`src/rtl/spi_master_ctrl.sv`:
```
// rtl/spi_master_ctrl.sv - single-transfer SPI master with per-transfer mode, length and slave select
//
// Purpose:
//   Runs one SPI transaction per accepted start: IDLE -> SETUP -> XFER -> HOLD -> IDLE.
//   The mode, length, slave, bit order and tx word are latched when start is accepted
//   and stay fixed until the transfer ends. Received bits come back right-aligned.
//   Optional feature macro: SPI_LSB_FIRST_EN adds the lsb_first input. When it is
//   defined, tx_data is right-aligned and bits shift out and back in LSB first.
//   When it is undefined the port is absent and transfers are MSB first only.
//
// Ports:
//   clk, rst_n          system clock (rising edge), synchronous active-low reset
//   start               request pulse, sampled only in IDLE
//   slave_addr          target chip select; values >= NSLAVES are rejected with err
//   len                 bits to transfer; 0 or > DWIDTH means DWIDTH
//   cpol, cpha          SPI mode for this transfer
//   tx_data             transmit word (MSB-aligned, or right-aligned when LSB first)
//   lsb_first           (SPI_LSB_FIRST_EN only) LSB-first bit order
//   rx_data             received bits in [len-1:0], upper bits 0
//   busy, done, err     status; done and err are single-cycle pulses
//   sclk, mosi, miso    serial clock and data lines
//   cs_n                active-low chip selects, one per slave

module spi_master_ctrl #(
  parameter int DWIDTH       = 32,
  parameter int NSLAVES      = 4,
  parameter int S_ADDR_WIDTH = $clog2(NSLAVES),
  parameter int CLK_DIV      = 2
) (
  input  logic                        clk,
  input  logic                        rst_n,
  input  logic                        start,
  input  logic [S_ADDR_WIDTH-1:0]     slave_addr,
  input  logic [$clog2(DWIDTH+1)-1:0] len,
  input  logic                        cpol,
  input  logic                        cpha,
  input  logic [DWIDTH-1:0]           tx_data,
`ifdef SPI_LSB_FIRST_EN
  input  logic                        lsb_first,
`endif
  output logic [DWIDTH-1:0]           rx_data,
  output logic                        busy,
  output logic                        done,
  output logic                        err,
  output logic                        sclk,
  output logic                        mosi,
  input  logic                        miso,
  output logic [NSLAVES-1:0]          cs_n
);

  localparam int LW    = $clog2(DWIDTH + 1);
  localparam int EW    = $clog2(2 * DWIDTH + 1);
  localparam int DIV_W = (CLK_DIV > 1) ? $clog2(CLK_DIV) : 1;

  localparam logic [LW-1:0]    DW_LEN   = LW'(DWIDTH);
  localparam logic [DIV_W-1:0] DIV_LAST = DIV_W'(CLK_DIV - 1);

  typedef enum logic [1:0] {
    IDLE  = 2'd0,
    SETUP = 2'd1,
    XFER  = 2'd2,
    HOLD  = 2'd3
  } state_t;

  state_t                  state_q, state_d;
  logic [S_ADDR_WIDTH-1:0] addr_q, addr_d;
  logic [LW-1:0]           len_q, len_d;
  logic                    cpol_q, cpol_d;
  logic                    cpha_q, cpha_d;
  logic [DWIDTH-1:0]       shreg_q, shreg_d;
  logic [DWIDTH-1:0]       rx_q, rx_d;
  logic [DIV_W-1:0]        div_q, div_d;
  logic [EW-1:0]           edge_q, edge_d;
  logic                    sclk_q, sclk_d;
  logic                    mosi_q, mosi_d;
  logic                    done_q, done_d;
  logic                    err_q, err_d;

  // Bit order: fixed MSB-first unless the LSB-first option is built in.
  logic                    lsb_in;
`ifdef SPI_LSB_FIRST_EN
  logic                    lsb_q, lsb_d;
  assign lsb_in = lsb_first;
`else
  logic                    lsb_q;
  assign lsb_in = 1'b0;
  assign lsb_q  = 1'b0;
`endif

  logic [LW-1:0]           len_eff;
  logic                    addr_bad;
  logic                    first_bit;
  logic                    cur_bit;
  logic [DWIDTH-1:0]       shreg_sh;
  logic                    next_bit;
  logic [DWIDTH-1:0]       rx_ins_msb;
  logic [DWIDTH-1:0]       rx_ins_lsb;
  logic [DWIDTH-1:0]       rx_ins;
  logic [EW-1:0]           last_edge_idx;
  logic                    leading;
  logic [NSLAVES-1:0]      cs_n_c;

  assign len_eff   = ((len == '0) || (len > DW_LEN)) ? DW_LEN : len;
  assign addr_bad  = (32'(slave_addr) >= 32'(NSLAVES));
  assign first_bit = lsb_in ? tx_data[0] : tx_data[DWIDTH-1];
  assign cur_bit   = lsb_q ? shreg_q[0] : shreg_q[DWIDTH-1];
  assign shreg_sh  = lsb_q ? (shreg_q >> 1) : (shreg_q << 1);
  assign next_bit  = lsb_q ? shreg_sh[0] : shreg_sh[DWIDTH-1];

  // MSB-first: shift in at bit 0 so the first bit ends up at [len-1].
  // LSB-first: insert at [len-1] and shift right so the first bit ends up at [0].
  assign rx_ins_msb = {rx_q[DWIDTH-2:0], miso};

  always_comb begin
    rx_ins_lsb = rx_q >> 1;
    for (int i = 0; i < DWIDTH; i++) begin
      if (32'(len_q) == 32'(i + 1)) begin
        rx_ins_lsb[i] = miso;
      end
    end
  end

  assign rx_ins = lsb_q ? rx_ins_lsb : rx_ins_msb;

  // XFER ends after edge index 2*len-1, the last trailing edge.
  assign last_edge_idx = (EW'(len_q) << 1) - EW'(1);
  assign leading       = ~edge_q[0];

  always_comb begin
    state_d = state_q;
    addr_d  = addr_q;
    len_d   = len_q;
    cpol_d  = cpol_q;
    cpha_d  = cpha_q;
    shreg_d = shreg_q;
    rx_d    = rx_q;
    div_d   = div_q;
    edge_d  = edge_q;
    sclk_d  = sclk_q;
    mosi_d  = mosi_q;
    done_d  = 1'b0;
    err_d   = 1'b0;
`ifdef SPI_LSB_FIRST_EN
    lsb_d   = lsb_q;
`endif

    unique case (state_q)
      IDLE: begin
        mosi_d = 1'b0;
        if (start) begin
          if (addr_bad) begin
            err_d = 1'b1;
          end else begin
            addr_d  = slave_addr;
            len_d   = len_eff;
            cpol_d  = cpol;
            cpha_d  = cpha;
`ifdef SPI_LSB_FIRST_EN
            lsb_d   = lsb_first;
`endif
            shreg_d = tx_data;
            rx_d    = '0;
            div_d   = '0;
            edge_d  = '0;
            sclk_d  = cpol;
            mosi_d  = first_bit;
            state_d = SETUP;
          end
        end
      end

      SETUP: begin
        if (div_q == DIV_LAST) begin
          div_d   = '0;
          state_d = XFER;
        end else begin
          div_d = div_q + DIV_W'(1);
        end
      end

      XFER: begin
        if (div_q == DIV_LAST) begin
          div_d  = '0;
          sclk_d = ~sclk_q;
          edge_d = edge_q + EW'(1);
          if (leading) begin
            if (!cpha_q) begin
              rx_d = rx_ins;
            end else begin
              // Mode with cpha=1 drives data on the leading edge; the bit
              // already shown during SETUP is simply re-driven for bit 0.
              mosi_d = cur_bit;
            end
          end else begin
            shreg_d = shreg_sh;
            if (!cpha_q) begin
              mosi_d = next_bit;
            end else begin
              rx_d = rx_ins;
            end
          end
          if (edge_q == last_edge_idx) begin
            state_d = HOLD;
          end
        end else begin
          div_d = div_q + DIV_W'(1);
        end
      end

      HOLD: begin
        if (div_q == DIV_LAST) begin
          div_d   = '0;
          mosi_d  = 1'b0;
          done_d  = 1'b1;
          state_d = IDLE;
        end else begin
          div_d = div_q + DIV_W'(1);
        end
      end

      default: begin
        state_d = IDLE;
      end
    endcase
  end

  always_ff @(posedge clk) begin
    if (!rst_n) begin
      state_q <= IDLE;
      addr_q  <= '0;
      len_q   <= '0;
      cpol_q  <= 1'b0;
      cpha_q  <= 1'b0;
      shreg_q <= '0;
      rx_q    <= '0;
      div_q   <= '0;
      edge_q  <= '0;
      sclk_q  <= 1'b0;
      mosi_q  <= 1'b0;
      done_q  <= 1'b0;
      err_q   <= 1'b0;
`ifdef SPI_LSB_FIRST_EN
      lsb_q   <= 1'b0;
`endif
    end else begin
      state_q <= state_d;
      addr_q  <= addr_d;
      len_q   <= len_d;
      cpol_q  <= cpol_d;
      cpha_q  <= cpha_d;
      shreg_q <= shreg_d;
      rx_q    <= rx_d;
      div_q   <= div_d;
      edge_q  <= edge_d;
      sclk_q  <= sclk_d;
      mosi_q  <= mosi_d;
      done_q  <= done_d;
      err_q   <= err_d;
`ifdef SPI_LSB_FIRST_EN
      lsb_q   <= lsb_d;
`endif
    end
  end

  // Chip select follows the state register so it drops in the SETUP cycle
  // and rises in the same cycle done pulses.
  always_comb begin
    cs_n_c = '1;
    if (state_q != IDLE) begin
      for (int i = 0; i < NSLAVES; i++) begin
        if (32'(addr_q) == 32'(i)) begin
          cs_n_c[i] = 1'b0;
        end
      end
    end
  end

  assign cs_n    = cs_n_c;
  assign busy    = (state_q != IDLE);
  assign done    = done_q;
  assign err     = err_q;
  assign sclk    = sclk_q;
  assign mosi    = mosi_q;
  assign rx_data = rx_q;

endmodule

```
`config.mk`:
```
export PLATFORM = asap7
export DESIGN_NAME = spi_master_ctrl
export DESIGN_NICKNAME = d
export VERILOG_FILES = /design/src/rtl/spi_master_ctrl.sv
export SDC_FILE = /design/constraint.sdc
export NUM_CORES = 1
export LEC_CHECK = 0
export BUFFER_PORTS_ARGS = -buffer_cell BUFx4_ASAP7_75t_R
export CORE_AREA = 1 1 12.2 12.4
export CORNER = BC
export DETAILED_ROUTE_END_ITERATION = 8
export DIE_AREA = 0 0 13.2 13.4
export PLACE_DENSITY = 0.8
export SYNTH_ARGS = -nofsm -noshare
export SYNTH_HDL_FRONTEND = slang
export SYNTH_SLANG_ARGS = --single-unit
```
`constraint.sdc`:
```
# times in ps, capacitances in fF
create_clock -name clk -period 270 [get_ports clk]
set_input_delay 81 -clock clk [delete_from_list [all_inputs] [get_ports clk]]
set_output_delay 81 -clock clk [all_outputs]
set_load 3 [all_outputs]
```
**Word-level counts from Yosys, hierarchy flattened**

Cells that the tools add are included.

- Add/sub/neg operators: 3
- Reduce and logical (&&, ||, !) cells: 15
- Order comparisons: 1
- Equal/unequal tests: 17
- Div/mod/pow operators: 0
- Bitwise logic cells: 1
- Muxes and demuxes: 39
- Shift-type cells: 0
- Multiply operators: 0

Operators with widths:

| kind | number |
|---|---|
| 32-bit two-way mux | 8 |
| 32-bit one-hot mux with 2 select lines | 2 |
| 1-bit two-way mux | 15 |
| 5-bit AND reduction | 3 |
| 7-bit two-way mux | 2 |
| 7-bit one-hot mux with 2 select lines | 1 |
| 2-bit != test, second input constant | 6 |
| 3-bit != test, second input constant | 4 |
| 2-bit two-way mux | 5 |
| 2-bit == test, second input constant | 4 |
| 2-bit one-hot mux with 4 select lines | 1 |
| 7-bit by 1-bit adder with 7-bit output, second input constant | 1 |
| 7-bit == test | 1 |
| 7-bit by 1-bit subtractor with 7-bit output, second input constant | 1 |
| 6-bit > comparator, second input constant | 1 |
| 6-bit logical NOT | 1 |
| 6-bit two-way mux | 1 |
| 2-bit by 1-bit == test with 1-bit output, second input constant | 2 |
| 2-bit logical NOT | 2 |
| 4-bit two-way mux | 1 |
| 1-bit one-hot mux with 2 select lines | 2 |
| 2-bit AND reduction | 2 |
| 4-bit AND reduction | 1 |
| 2-bit nonzero test | 2 |
| other kinds (7) | 7 |

- RAM bits: 0
- Bits in read-only memories: 0
- Logic and storage cells: 87
- Latch bits: 0
- Memories: 0
- Bits in registers: 86

**Logic depth before layout (Yosys ltp)**

Gate-level depths: netlist (run 1).

- Word-level depth: 5
- Mapped depth: 8
- Gate-level depth less buffers: 5

**Least setup slack after synthesis (run 1)**

Ideal clock, no wire load.

- Path kind: input -> register
- Start: input port start
- End: register rx_q[16], in the netlist rx_data[16]
- Cell stages on the path: 7
- Setup time: 15.0 ps
- Required time: 255.0 ps
- Data arrival time: 197.3 ps
- Path slack: 57.6 ps
- Buffers on the path: 2
- Path through: AND2x4 OAI21x1 OR3x1 BUFx3 BUFx6f OAI22x1 AND2x2

- Cells in the longest elaborated chain, start to end: 2

Ends and longest elaborated chain:

| item | line | source |
|---|---|---|
| start: declaration | 32 | `input logic start,` |
| 2-bit != test (no line) | - |  |
| 5-bit AND reduction (no line) | - |  |
| end signal: assignment | 252 | `rx_q <= rx_d;` |
| end: declaration | 71 | `logic [DWIDTH-1:0] rx_q, rx_d;` |

Every way passes these cells.
A chain may end at the register's enable or synchronous reset.

**Worst setup path in the final report (run 1)**

- Start: register state_q[0]
- End: output port cs_n[0]

- Cells in the longest elaborated chain, start to end: 2

Ends and longest elaborated chain:

| item | line | source |
|---|---|---|
| start: declaration | 65 | `state_t state_q, state_d;` |
| start signal: assignment | 246 | `state_q <= state_d;` |
| 2-bit nonzero test | 269 | `if (state_q != IDLE) begin` |
| 4-bit two-way mux | 269 |  |
| end: declaration | 48 | `output logic [NSLAVES-1:0] cs_n` |

Every way passes these cells.

==> metrics, run 1 <==
DR DRC count 0; clock sink total 86; H-tree depth 3; Hold Crit Endpoint rx_data[31]; Worst Skew 3.05 ps; internal power of the cells slightly above 0.0008 W; first-pass GRT wire length between 1500 and 2000 microns; die area 177 sq um; final hold violations 0; final hold slack 49.0 ps; synthesized cell area 61.2 sq um; HP Start rx_data[31]; setup TNS 0 ps; routed wire length 1050 microns; fraction of the cycle the final worst path needs 0.948; final RePlAce weighted congestion just under 0.5; pwr dens 15600 mW/mm^2; Critical Path Sink Type output port; Synth Net Count around 510; clock network fraction of total power 0.322; sequential cell area fraction in the yosys report 0.410; Rows roughly 40; CTS clk-pin slew, worst paths roughly 20 ps; Hold Crit Depth 2; kind of start point of the critical path flip-flop; kind of critical path reg -> out; RR Endpoint rx_data[5]; Initial DRC Count 144; Netlist cell types 31; Total GRT Usage 0.0750; RSZ-0062 raised after global routing no; n_diodes 0; reg2reg start state_q[1]; hold_buf cts 0; CTS buffer count 9; DIE WIDTH 13.2 microns; post-synthesis cell count 461; Syn Area/Cell 0.133 sq um; setup bufs post-CTS 0; initial core utilization 0.497; I/O Buffers 85; CTS resizes 0; Peak supply drop around 7000 uV; CP required 189 ps; Switching Fraction 0.267; total gr overflow 0; Layout Area Growth over Synthesis 17.7%; CP arrival 175 ps; fin. max-slew vios 0; clock root cell BUFx4; clk buf depth 2; worst hold path class reg -> reg; largest net degree at the start of global routing 87; Max-Slew Margin vs Limit 0.580; maxcap violations 0; wire per inst 1.70 microns; hpwl dp 739 microns; status finished, final reports clean; # setup viols final 0; Antenna Violating Nets Remaining 0; Seq cells post-synth 86; FF-to-FF path depth 7; Comb power frac 0.191; Core Footprint 123 sq um; Clock Latency Late Sink 48 ps; CP max FO 6; num ports 87; number of global-route vias before repair roughly 4.0k; Synth Warn # 1; Net Sw Power approximately 0.0003 W; Leak about 46 nW; commonest non-fill, non-tap cell in the layout BUFx4; Reg2Reg Setup Slack 50 ps; first-pass detailed-route iteration total 4; Nets between 500 and 600; Worst Tran Pin Value 134 ps; Vert. Die Dim 13.4 microns; Avg Vias per Cell approximately 6.6; CTS tree built; Fmax between 3000 and 4000 MHz; Reg power frac 0.487; share of layout cells above drive strength 1 0.414; via count 4091; most frequent cells in the layout BUFx4, DFFHQNx1, INVx1; Final min period 256 ps
==> power groups by stage <==
stage	Clock, W	Combinational, W	Sequential [W]
5_1_grt	0.000381	0.000224	0.000549
3_3_place_gp	0	0.000212	0.000565
3_5_place_dp	0	0.000214	0.000566
2_1_floorplan	0	0.000192	0.000562
6_report	0.000362	0.000215	0.000547
4_1_cts	0.000366	0.000215	0.000547
==> critical path: stages (launching register included) <==
cell and delay, ps:
DFFHQNx1 40, AND2x2 24, INVx1 17, AND3x1 19
INVx1 6, BUFx4 20
==> synthesized netlist by cell type, drive strengths merged <==
cell	instances	area, sq um
OR4	2	0.233
AO21	37	3.24
AND5	2	0.233
OAI22	32	4.67
NAND2	37	3.30
OA211	39	4.55
OR3	7	0.656
OAI21	3	0.350
AO32	2	0.233
BUF	36	3.76
AND2	38	3.38
AND3	15	1.31
XNOR2	9	1.44
OR2	3	0.262
AND4	4	0.408
AO221	1	0.160
OA21	9	0.919
INV	51	2.25
DFFHQN	86	25.1
OR5	3	0.350
XOR2	7	1.12
NOR2	37	3.24
TIELO	1	0.0437
==> state kept, by name, indices dropped and copies added (netlist names) <==
| signal | cells |
|---|---|
| edge_q | 7 |
| rx_data | 32 |
| sclk | 1 |
| shreg_q | 32 |
| len_q | 6 |
| addr_q | 2 |
| div_q | 1 |
| cpha_q | 1 |
| state_q | 2 |
| mosi | 1 |
| done | 1 |
==> logic make-up (layout without fill, tap and decap cells) <==
group / after synthesis / after routing / share of synthesized area
DFF: 86 / 86 / 0.410
other: 1 / 1 / 0.000715
and+or+nand+nor: 148 / 148 / 0.219
xor gates and xnor gates: 16 / 16 / 0.0419
buffers and inverters: 87 / 162 / 0.0982
AOI/OAI and AO/OA: 123 / 123 / 0.231
==> metal layers <==
layer / global-route usage / vias up / part of all wire / routed length, microns
M7: 0 / - / 0 / 0
M6: 0 / 0 / 0 / 0
M5: 0.0349 / 0 / 0.058 / 61
M4: 0.0287 / 67 / 0.075 / 79
M3: 0.143 / 199 / 0.48 / 505
M2: 0.163 / 2139 / 0.38 / 404
M1: - / 1686 / - / -
==> how the worst max path moves through the flow <==
stage               cells past startpoint  slack (ps)       start           to
global route                            5           6  state_q[0]      cs_n[0]
detailed placement                      7          24       start   rx_data[4]
finish                                  5          14  state_q[0]      cs_n[0]
floorplan                               7          58       start  rx_data[16]
global placement                        7          27       start  rx_data[31]
CTS                                     5          12  state_q[0]      cs_n[0]
==> area by class of cell <==
| type | count | area, sq um |
|---|---|---|
| fillers | 637 | 51.1 |
| well taps | 82 | 2.39 |
| tie cells | 1 | 0.0437 |
| flip-flops and latches | 86 | 25.1 |
| clock inverters | 3 | 0.248 |
| clock buffers | 13 | 1.90 |
| multi-input cells | 287 | 30.0 |
| inverters | 51 | 2.25 |
| repair buffers | 95 | 10.1 |
==> through the flow <==
stage	power (W)	cell area, sq um	instances	worst slack, ps	util
2_1_floorplan	0.000753	61.2	461	57.6	-
3_3_place_gp	0.000777	69.9	602	27.3	0.567
3_5_place_dp	0.000780	69.9	602	23.5	0.567
4_1_cts	0.00113	72.0	618	12.2	0.585
5_1_grt	0.00115	72.0	618	6.22	0.585
6_report	0.00112	72.0	618	14.0	0.585
(Power assumes the default switching activity.)
==> run 2: changes to the inputs <==
--- a/config.mk
+++ b/config.mk
@@ -10,7 +10,8 @@
 export CORNER = BC
 export DETAILED_ROUTE_END_ITERATION = 8
 export DIE_AREA = 0 0 13.2 13.4
-export PLACE_DENSITY = 0.8
+export PLACE_DENSITY = 0.71
+export SLEW_MARGIN = 20
 export SYNTH_ARGS = -nofsm -noshare
 export SYNTH_HDL_FRONTEND = slang
 export SYNTH_SLANG_ARGS = --single-unit
==> run 2 against run 1 <==
Compared with the run above:
- die area unchanged
- clock power shrank 6.6%
- worst hold slack gained 0.37 ps
- critical path type unchanged
- critical endpoint unchanged
==> metrics, run 2 (synthesis gave the netlist of run 1 again) <==
Cell Count, Final, Fillers Out 618 (unchanged); pwr dens 15300 mW/mm^2 (-2.1%); kind of critical path reg -> out; first-pass detailed-route iteration total 3 (-1); worst hold path class reg -> reg; RSZ-0062 raised after global routing no; CP required 189 ps (about the same); total gr overflow 0 (unchanged); fraction of the cycle the final worst path needs 0.969 (+0.0208); num ports 87 (unchanged); H-tree depth 3 (unchanged); CTS clk-pin slew, worst paths 22 ps (+2 ps); setup TNS 0 ps (unchanged); Fmax 3820 MHz (-2.1%); wire per inst 1.68 microns (-1.3%); Avg Vias per Cell 6.69 (+1.1%); Worst Skew 2.94 ps (-0.111 ps); largest net degree at the start of global routing 87 (unchanged); Reg area 25.1 sq um (unchanged); CP arrival 181 ps (+6 ps); Final min period 262 ps (+5.61 ps); Initial DRC Count 62 (-57%); WL M4 53 microns (-33%); via count 4134 (+1.1%); CTS resizes 0 (unchanged); Total GRT Usage 0.0740 (-0.00107); clk buf depth 2 (unchanged); # setup viols final 0 (unchanged); hpwl dp 710 microns (-3.9%); final RePlAce weighted congestion 0.491 (-0.67%); Peak supply drop 7460 uV (+5.4%); die area 177 sq um (unchanged); CTS tree built; hold_buf cts 0 (unchanged); first-pass GRT wire length 1740 microns (-0.91%); Leak 44.6 nW (-2.5%); status finished, final reports clean; Final Power 0.00110 W (-2.3%); share of layout cells above drive strength 1 0.414 (unchanged); fin. max-slew vios 0 (unchanged); Core Footprint 123 sq um (unchanged); Reg2Reg Setup Slack 54 ps (+4 ps); Layout Area Growth over Synthesis 17.5%; commonest non-fill, non-tap cell in the layout BUFx4; initial core utilization 0.497 (unchanged); clock sink total 86 (unchanged); Critical Path Sink Type output port; Nets 577 (unchanged); Max-Slew Margin vs Limit 0.565 (-0.0148); DIE WIDTH 13.2 microns (unchanged); routed wire length 1040 microns (-1.3%); n_diodes 0 (unchanged); kind of start point of the critical path flip-flop; Inst Count DP 602 (unchanged); DR DRC count 0 (unchanged); setup bufs post-CTS 0 (unchanged); number of global-route vias before repair 4046 (+2.4%); DR WL M3 494 microns (-2.2%); maxcap violations 0 (unchanged); most frequent cells in the layout BUFx4, DFFHQNx1, INVx1; I/O Buffers 85 (unchanged); Rows 41 (unchanged); final hold violations 0 (unchanged); CTS buffer count 9 (unchanged); Vert. Die Dim 13.4 microns (unchanged); final hold slack 49.3 ps (+0.368 ps); Antenna Violating Nets Remaining 0 (unchanged); WL M2 419 microns (+3.7%); CP max FO 6 (unchanged); Filler cells 683 (+7.2%); Clock Latency Late Sink 49 ps (about the same); multi-input logic area 30.0 sq um (unchanged); clock root cell BUFx4; Worst Tran Pin Value 139 ps (+4.74 ps)
-- run 2: cell types whose count changed in the layout (fill, tap and decap cells not counted) --
cell / previous run / this run
BUFx2: 1 / 0
BUFx24: 2 / 0
BUFx3: 6 / 7
CKINVDCx5p33: 0 / 2
INVx3: 2 / 0
INVx6: 0 / 2
-- run 2: worst paths after layout --
kind / startpoint / endpoint / cells past startpoint
hold / removal: rx_data[31] / rx_data[31] / 2
hold reg to reg: rx_data[31] / rx_data[31] / 2
setup reg to reg: state_q[1] / shreg_q[11] / 7
setup / recovery: state_q[0] / cs_n[0] / 5
-- run 2: cell type report --
class                           count  share of cell area
Tap cell                           82              0.0333
Timing Repair Buffer               95               0.135
Clock inverter                      5              0.0136
Multi-Input combinational cell    287               0.418
Inverter                           51              0.0312
Clock buffer                       11              0.0193
Tie cell                            1            0.000608
Sequential cell                    86               0.349
-- run 2: metal layers --
layer  track usage  share of wire  up-vias
M1               -              -     1686
M2           0.163           0.40     2205
M3           0.141           0.48      175
M4          0.0200          0.051       68
M5          0.0410          0.066        0
M6               0              0        0
M7               0              0        -
-- run 2: power breakdown --
part / internal, W / leakage (nW) / switching (W)
logic: 0.000112 / 29.0 / 0.000101
registers: 0.000519 / 14.0 / 0.0000272
clock network: 0.000147 / 1.61 / 0.000191
total: 0.000779 / 44.6 / 0.000319
-- run 2: metrics by stage --
step / setup slack [ps] / utilization / instance area (sq um)
after floorplan: 57.6 / - / 61.2
after global placement: 25.2 / 0.565 / 69.5
after detailed placement: 22.8 / 0.565 / 69.5
after CTS: 6.34 / 0.584 / 71.9
after global routing: 1.01 / 0.584 / 71.9
final: 8.42 / 0.584 / 71.9
-- run 2: critical path, cell delays in order (launching register included) --
cell and delay (ps):
DFFHQNx1 41, AND2x2 25, INVx1 20, AND3x1 20, INVx1 6, BUFx4 20
==> run 3: changes to the inputs <==
--- a/config.mk
+++ b/config.mk
@@ -10,7 +10,8 @@
 export CORNER = BC
 export DETAILED_ROUTE_END_ITERATION = 8
 export DIE_AREA = 0 0 13.2 13.4
-export PLACE_DENSITY = 0.71
+export PLACE_DENSITY = 0.7
+export SETUP_SLACK_MARGIN = 15.0
 export SLEW_MARGIN = 20
 export SYNTH_ARGS = -nofsm -noshare
 export SYNTH_HDL_FRONTEND = slang
==> run 3 against run 2 <==
Compared with the run above:
- clock power rose by 2%
- cell count did not move
- total power rose by 1.0%
- sequential power barely moved
- wire length barely moved
- critical path depth did not move
- worst hold slack got worse by 0.13 ps
- global-route usage barely moved
- clock skew rose by 0.50 ps
- fmax rose by 7.0%
- clock-buffer cell count rose by 3
- setup slack improved by 17 ps
==> metrics, run 3 (synthesis gave the netlist of run 1 again) <==
status finished, final reports clean; Net Sw Power 0.000292 W (-8.6%); Cell Count, Final, Fillers Out 618 (unchanged); H-tree depth 3 (unchanged); Hold Crit Endpoint rx_data[31]; clk buf depth 2 (unchanged); DR WL M3 491 microns (-0.61%); Worst Skew 3.44 ps (+0.497 ps); Fmax 4090 MHz (+7.0%); most frequent cells in the layout BUFx4, DFFHQNx1, INVx1; Total GRT Usage 0.0741 (+0.000180); routed wire length 1040 microns (about the same); WP buf/inv 3 (unchanged); fraction of the cycle the final worst path needs 0.905 (-0.0638); fin. max-slew vios 0 (unchanged); Switching Fraction 0.263 (-0.0278); CTS clk-pin slew, worst paths 19 ps (-3 ps); via count 4024 (-2.7%); WL M2 413 microns (-1.4%); Hold Crit Depth 2 (unchanged); final RePlAce weighted congestion 0.499 (+1.5%); first-pass GRT wire length 1720 microns (-1.3%); Max-Slew Margin vs Limit 0.613 (+0.0480); kind of start point of the critical path flip-flop; Worst Tran Pin Value 124 ps (-15.4 ps); CP max stage cell DFFHQNx1; total gr overflow 0 (unchanged); DIE WIDTH 13.2 microns (unchanged); RR Endpoint rx_data[21]; die area 177 sq um (unchanged); HP Start rx_data[31]; first-pass detailed-route iteration total 4 (+1); Clock Latency Late Sink 49 ps (about the same); Crit path max-delay family flip-flops; worst hold path class reg -> reg; kind of critical path reg -> out; # setup viols final 0 (unchanged); hold_buf cts 0 (unchanged); Reg power frac 0.494 (-0.004); Avg Vias per Cell 6.51 (-2.7%); Post-Place Setup Slack 19.4 ps (-3.41 ps); hpwl dp 715 microns (+0.80%); Nets 578 (+0.17%); number of global-route vias before repair 3931 (-2.8%); CP required 189 ps (about the same); internal power of the cells 0.000817 W (+5.0%); I/O Buffers 85 (unchanged); CP peak stage delay 43 ps (+2 ps); CP arrival 163 ps (-17 ps); CP max FO 5 (-1); final hold violations 0 (unchanged); clock root cell BUFx4; Core Footprint 123 sq um (unchanged); reg2reg start state_q[1]; setup TNS 0 ps (unchanged); wire per inst 1.67 microns (about the same); crit-path cells AND2x4 -> INVx4 -> AND3x1 -> INVx1 -> BUFx4; Antenna Violating Nets Remaining 0 (unchanged); Final min period 244 ps (-17.2 ps); clock network fraction of total power 0.310 (+0.002); setup slack after layout 25.6 ps (+17.2 ps); FF-to-FF path depth 7 (unchanged); Layout Area Growth over Synthesis 17.4% (about the same); Leak 45.1 nW (+1.0%); Comb power frac 0.196 (+0.002); maxcap violations 0 (unchanged); clock sink total 86 (unchanged); n_diodes 0 (unchanged); Rows 41 (unchanged); largest net degree at the start of global routing 87 (unchanged); Initial DRC Count 122 (+97%); Reg2Reg Setup Slack 43 ps (-11 ps); initial core utilization 0.497 (unchanged); commonest non-fill, non-tap cell in the layout BUFx4; Peak supply drop 7510 uV (+0.74%); RSZ-0062 raised after global routing no; share of layout cells above drive strength 1 0.416 (+0.00187); pwr dens 15400 mW/mm^2 (+1.1%); Inst Count DP 601 (-0.17%); Critical Path Start state_q[1]; num ports 87 (unchanged); CTS tree built; Vert. Die Dim 13.4 microns (unchanged); WL M4 69 microns (+30%); DR DRC count 0 (unchanged); Critical Path Sink Type output port; CTS buffer count 9 (unchanged)
[run 3: worst max-delay path by stage]
| stage | cells after the start | endpoint |
|---|---|---|
| global placement | 7 | shreg_q[8] |
| finish | 5 | cs_n[0] |
| CTS | 5 | cs_n[0] |
| global route | 5 | cs_n[0] |
| detailed placement | 7 | rx_data[3] |
| floorplan | 7 | rx_data[16] |
[run 3: metrics by stage]
step | hold WS (ps) | utilization | area (sq um) | power, W
global placement | 48.5 | 0.565 | 69.6 | 0.000777
global route | 50.4 | 0.583 | 71.9 | 0.00114
finish | 49.2 | 0.583 | 71.9 | 0.00111
floorplan | 46.8 | - | 61.2 | 0.000753
detailed placement | 49.6 | 0.565 | 69.6 | 0.000779
CTS | 49.7 | 0.582 | 71.6 | 0.00111
[run 3: layout make-up]
cell class	instances	area, sq um
repair buffers	96	9.93
clock inverters	1	0.0729
inverters	51	2.29
flip-flops and latches	86	25.1
clock buffers	14	1.94
tie cells	1	0.0437
well taps	82	2.39
fillers	681	51.3
multi-input cells	287	30.1
[run 3: routing by layer]
metal / GRT usage / share of wire
M2: 0.154 / 0.40
M3: 0.143 / 0.47
M4: 0.0338 / 0.067
M5: 0.0349 / 0.060
M6: 0 / 0
M7: 0 / 0
[run 3: worst register-to-register path: cells and delay by family (launching register included)]
family          cells  stage delay [ps]
buf+inv             2               47
flops               1               44
simple gates        3               69
compound gates      2               60
[run 3: power groups by stage]
| stage | combinational [W] | clock [W] | sequential, W |
|---|---|---|---|
| 2_1_floorplan | 0.000192 | 0 | 0.000562 |
| 3_3_place_gp | 0.000212 | 0 | 0.000565 |
| 3_5_place_dp | 0.000213 | 0 | 0.000566 |
| 4_1_cts | 0.000215 | 0.000351 | 0.000548 |
| 5_1_grt | 0.000227 | 0.000365 | 0.000549 |
| 6_report | 0.000217 | 0.000344 | 0.000548 |
[run 3: repair_timing]
action	CTS	global route
gates resized for setup	2	2
pin swaps	0	1
endpoints found under the setup margin	1	1
setup buffers	0	2
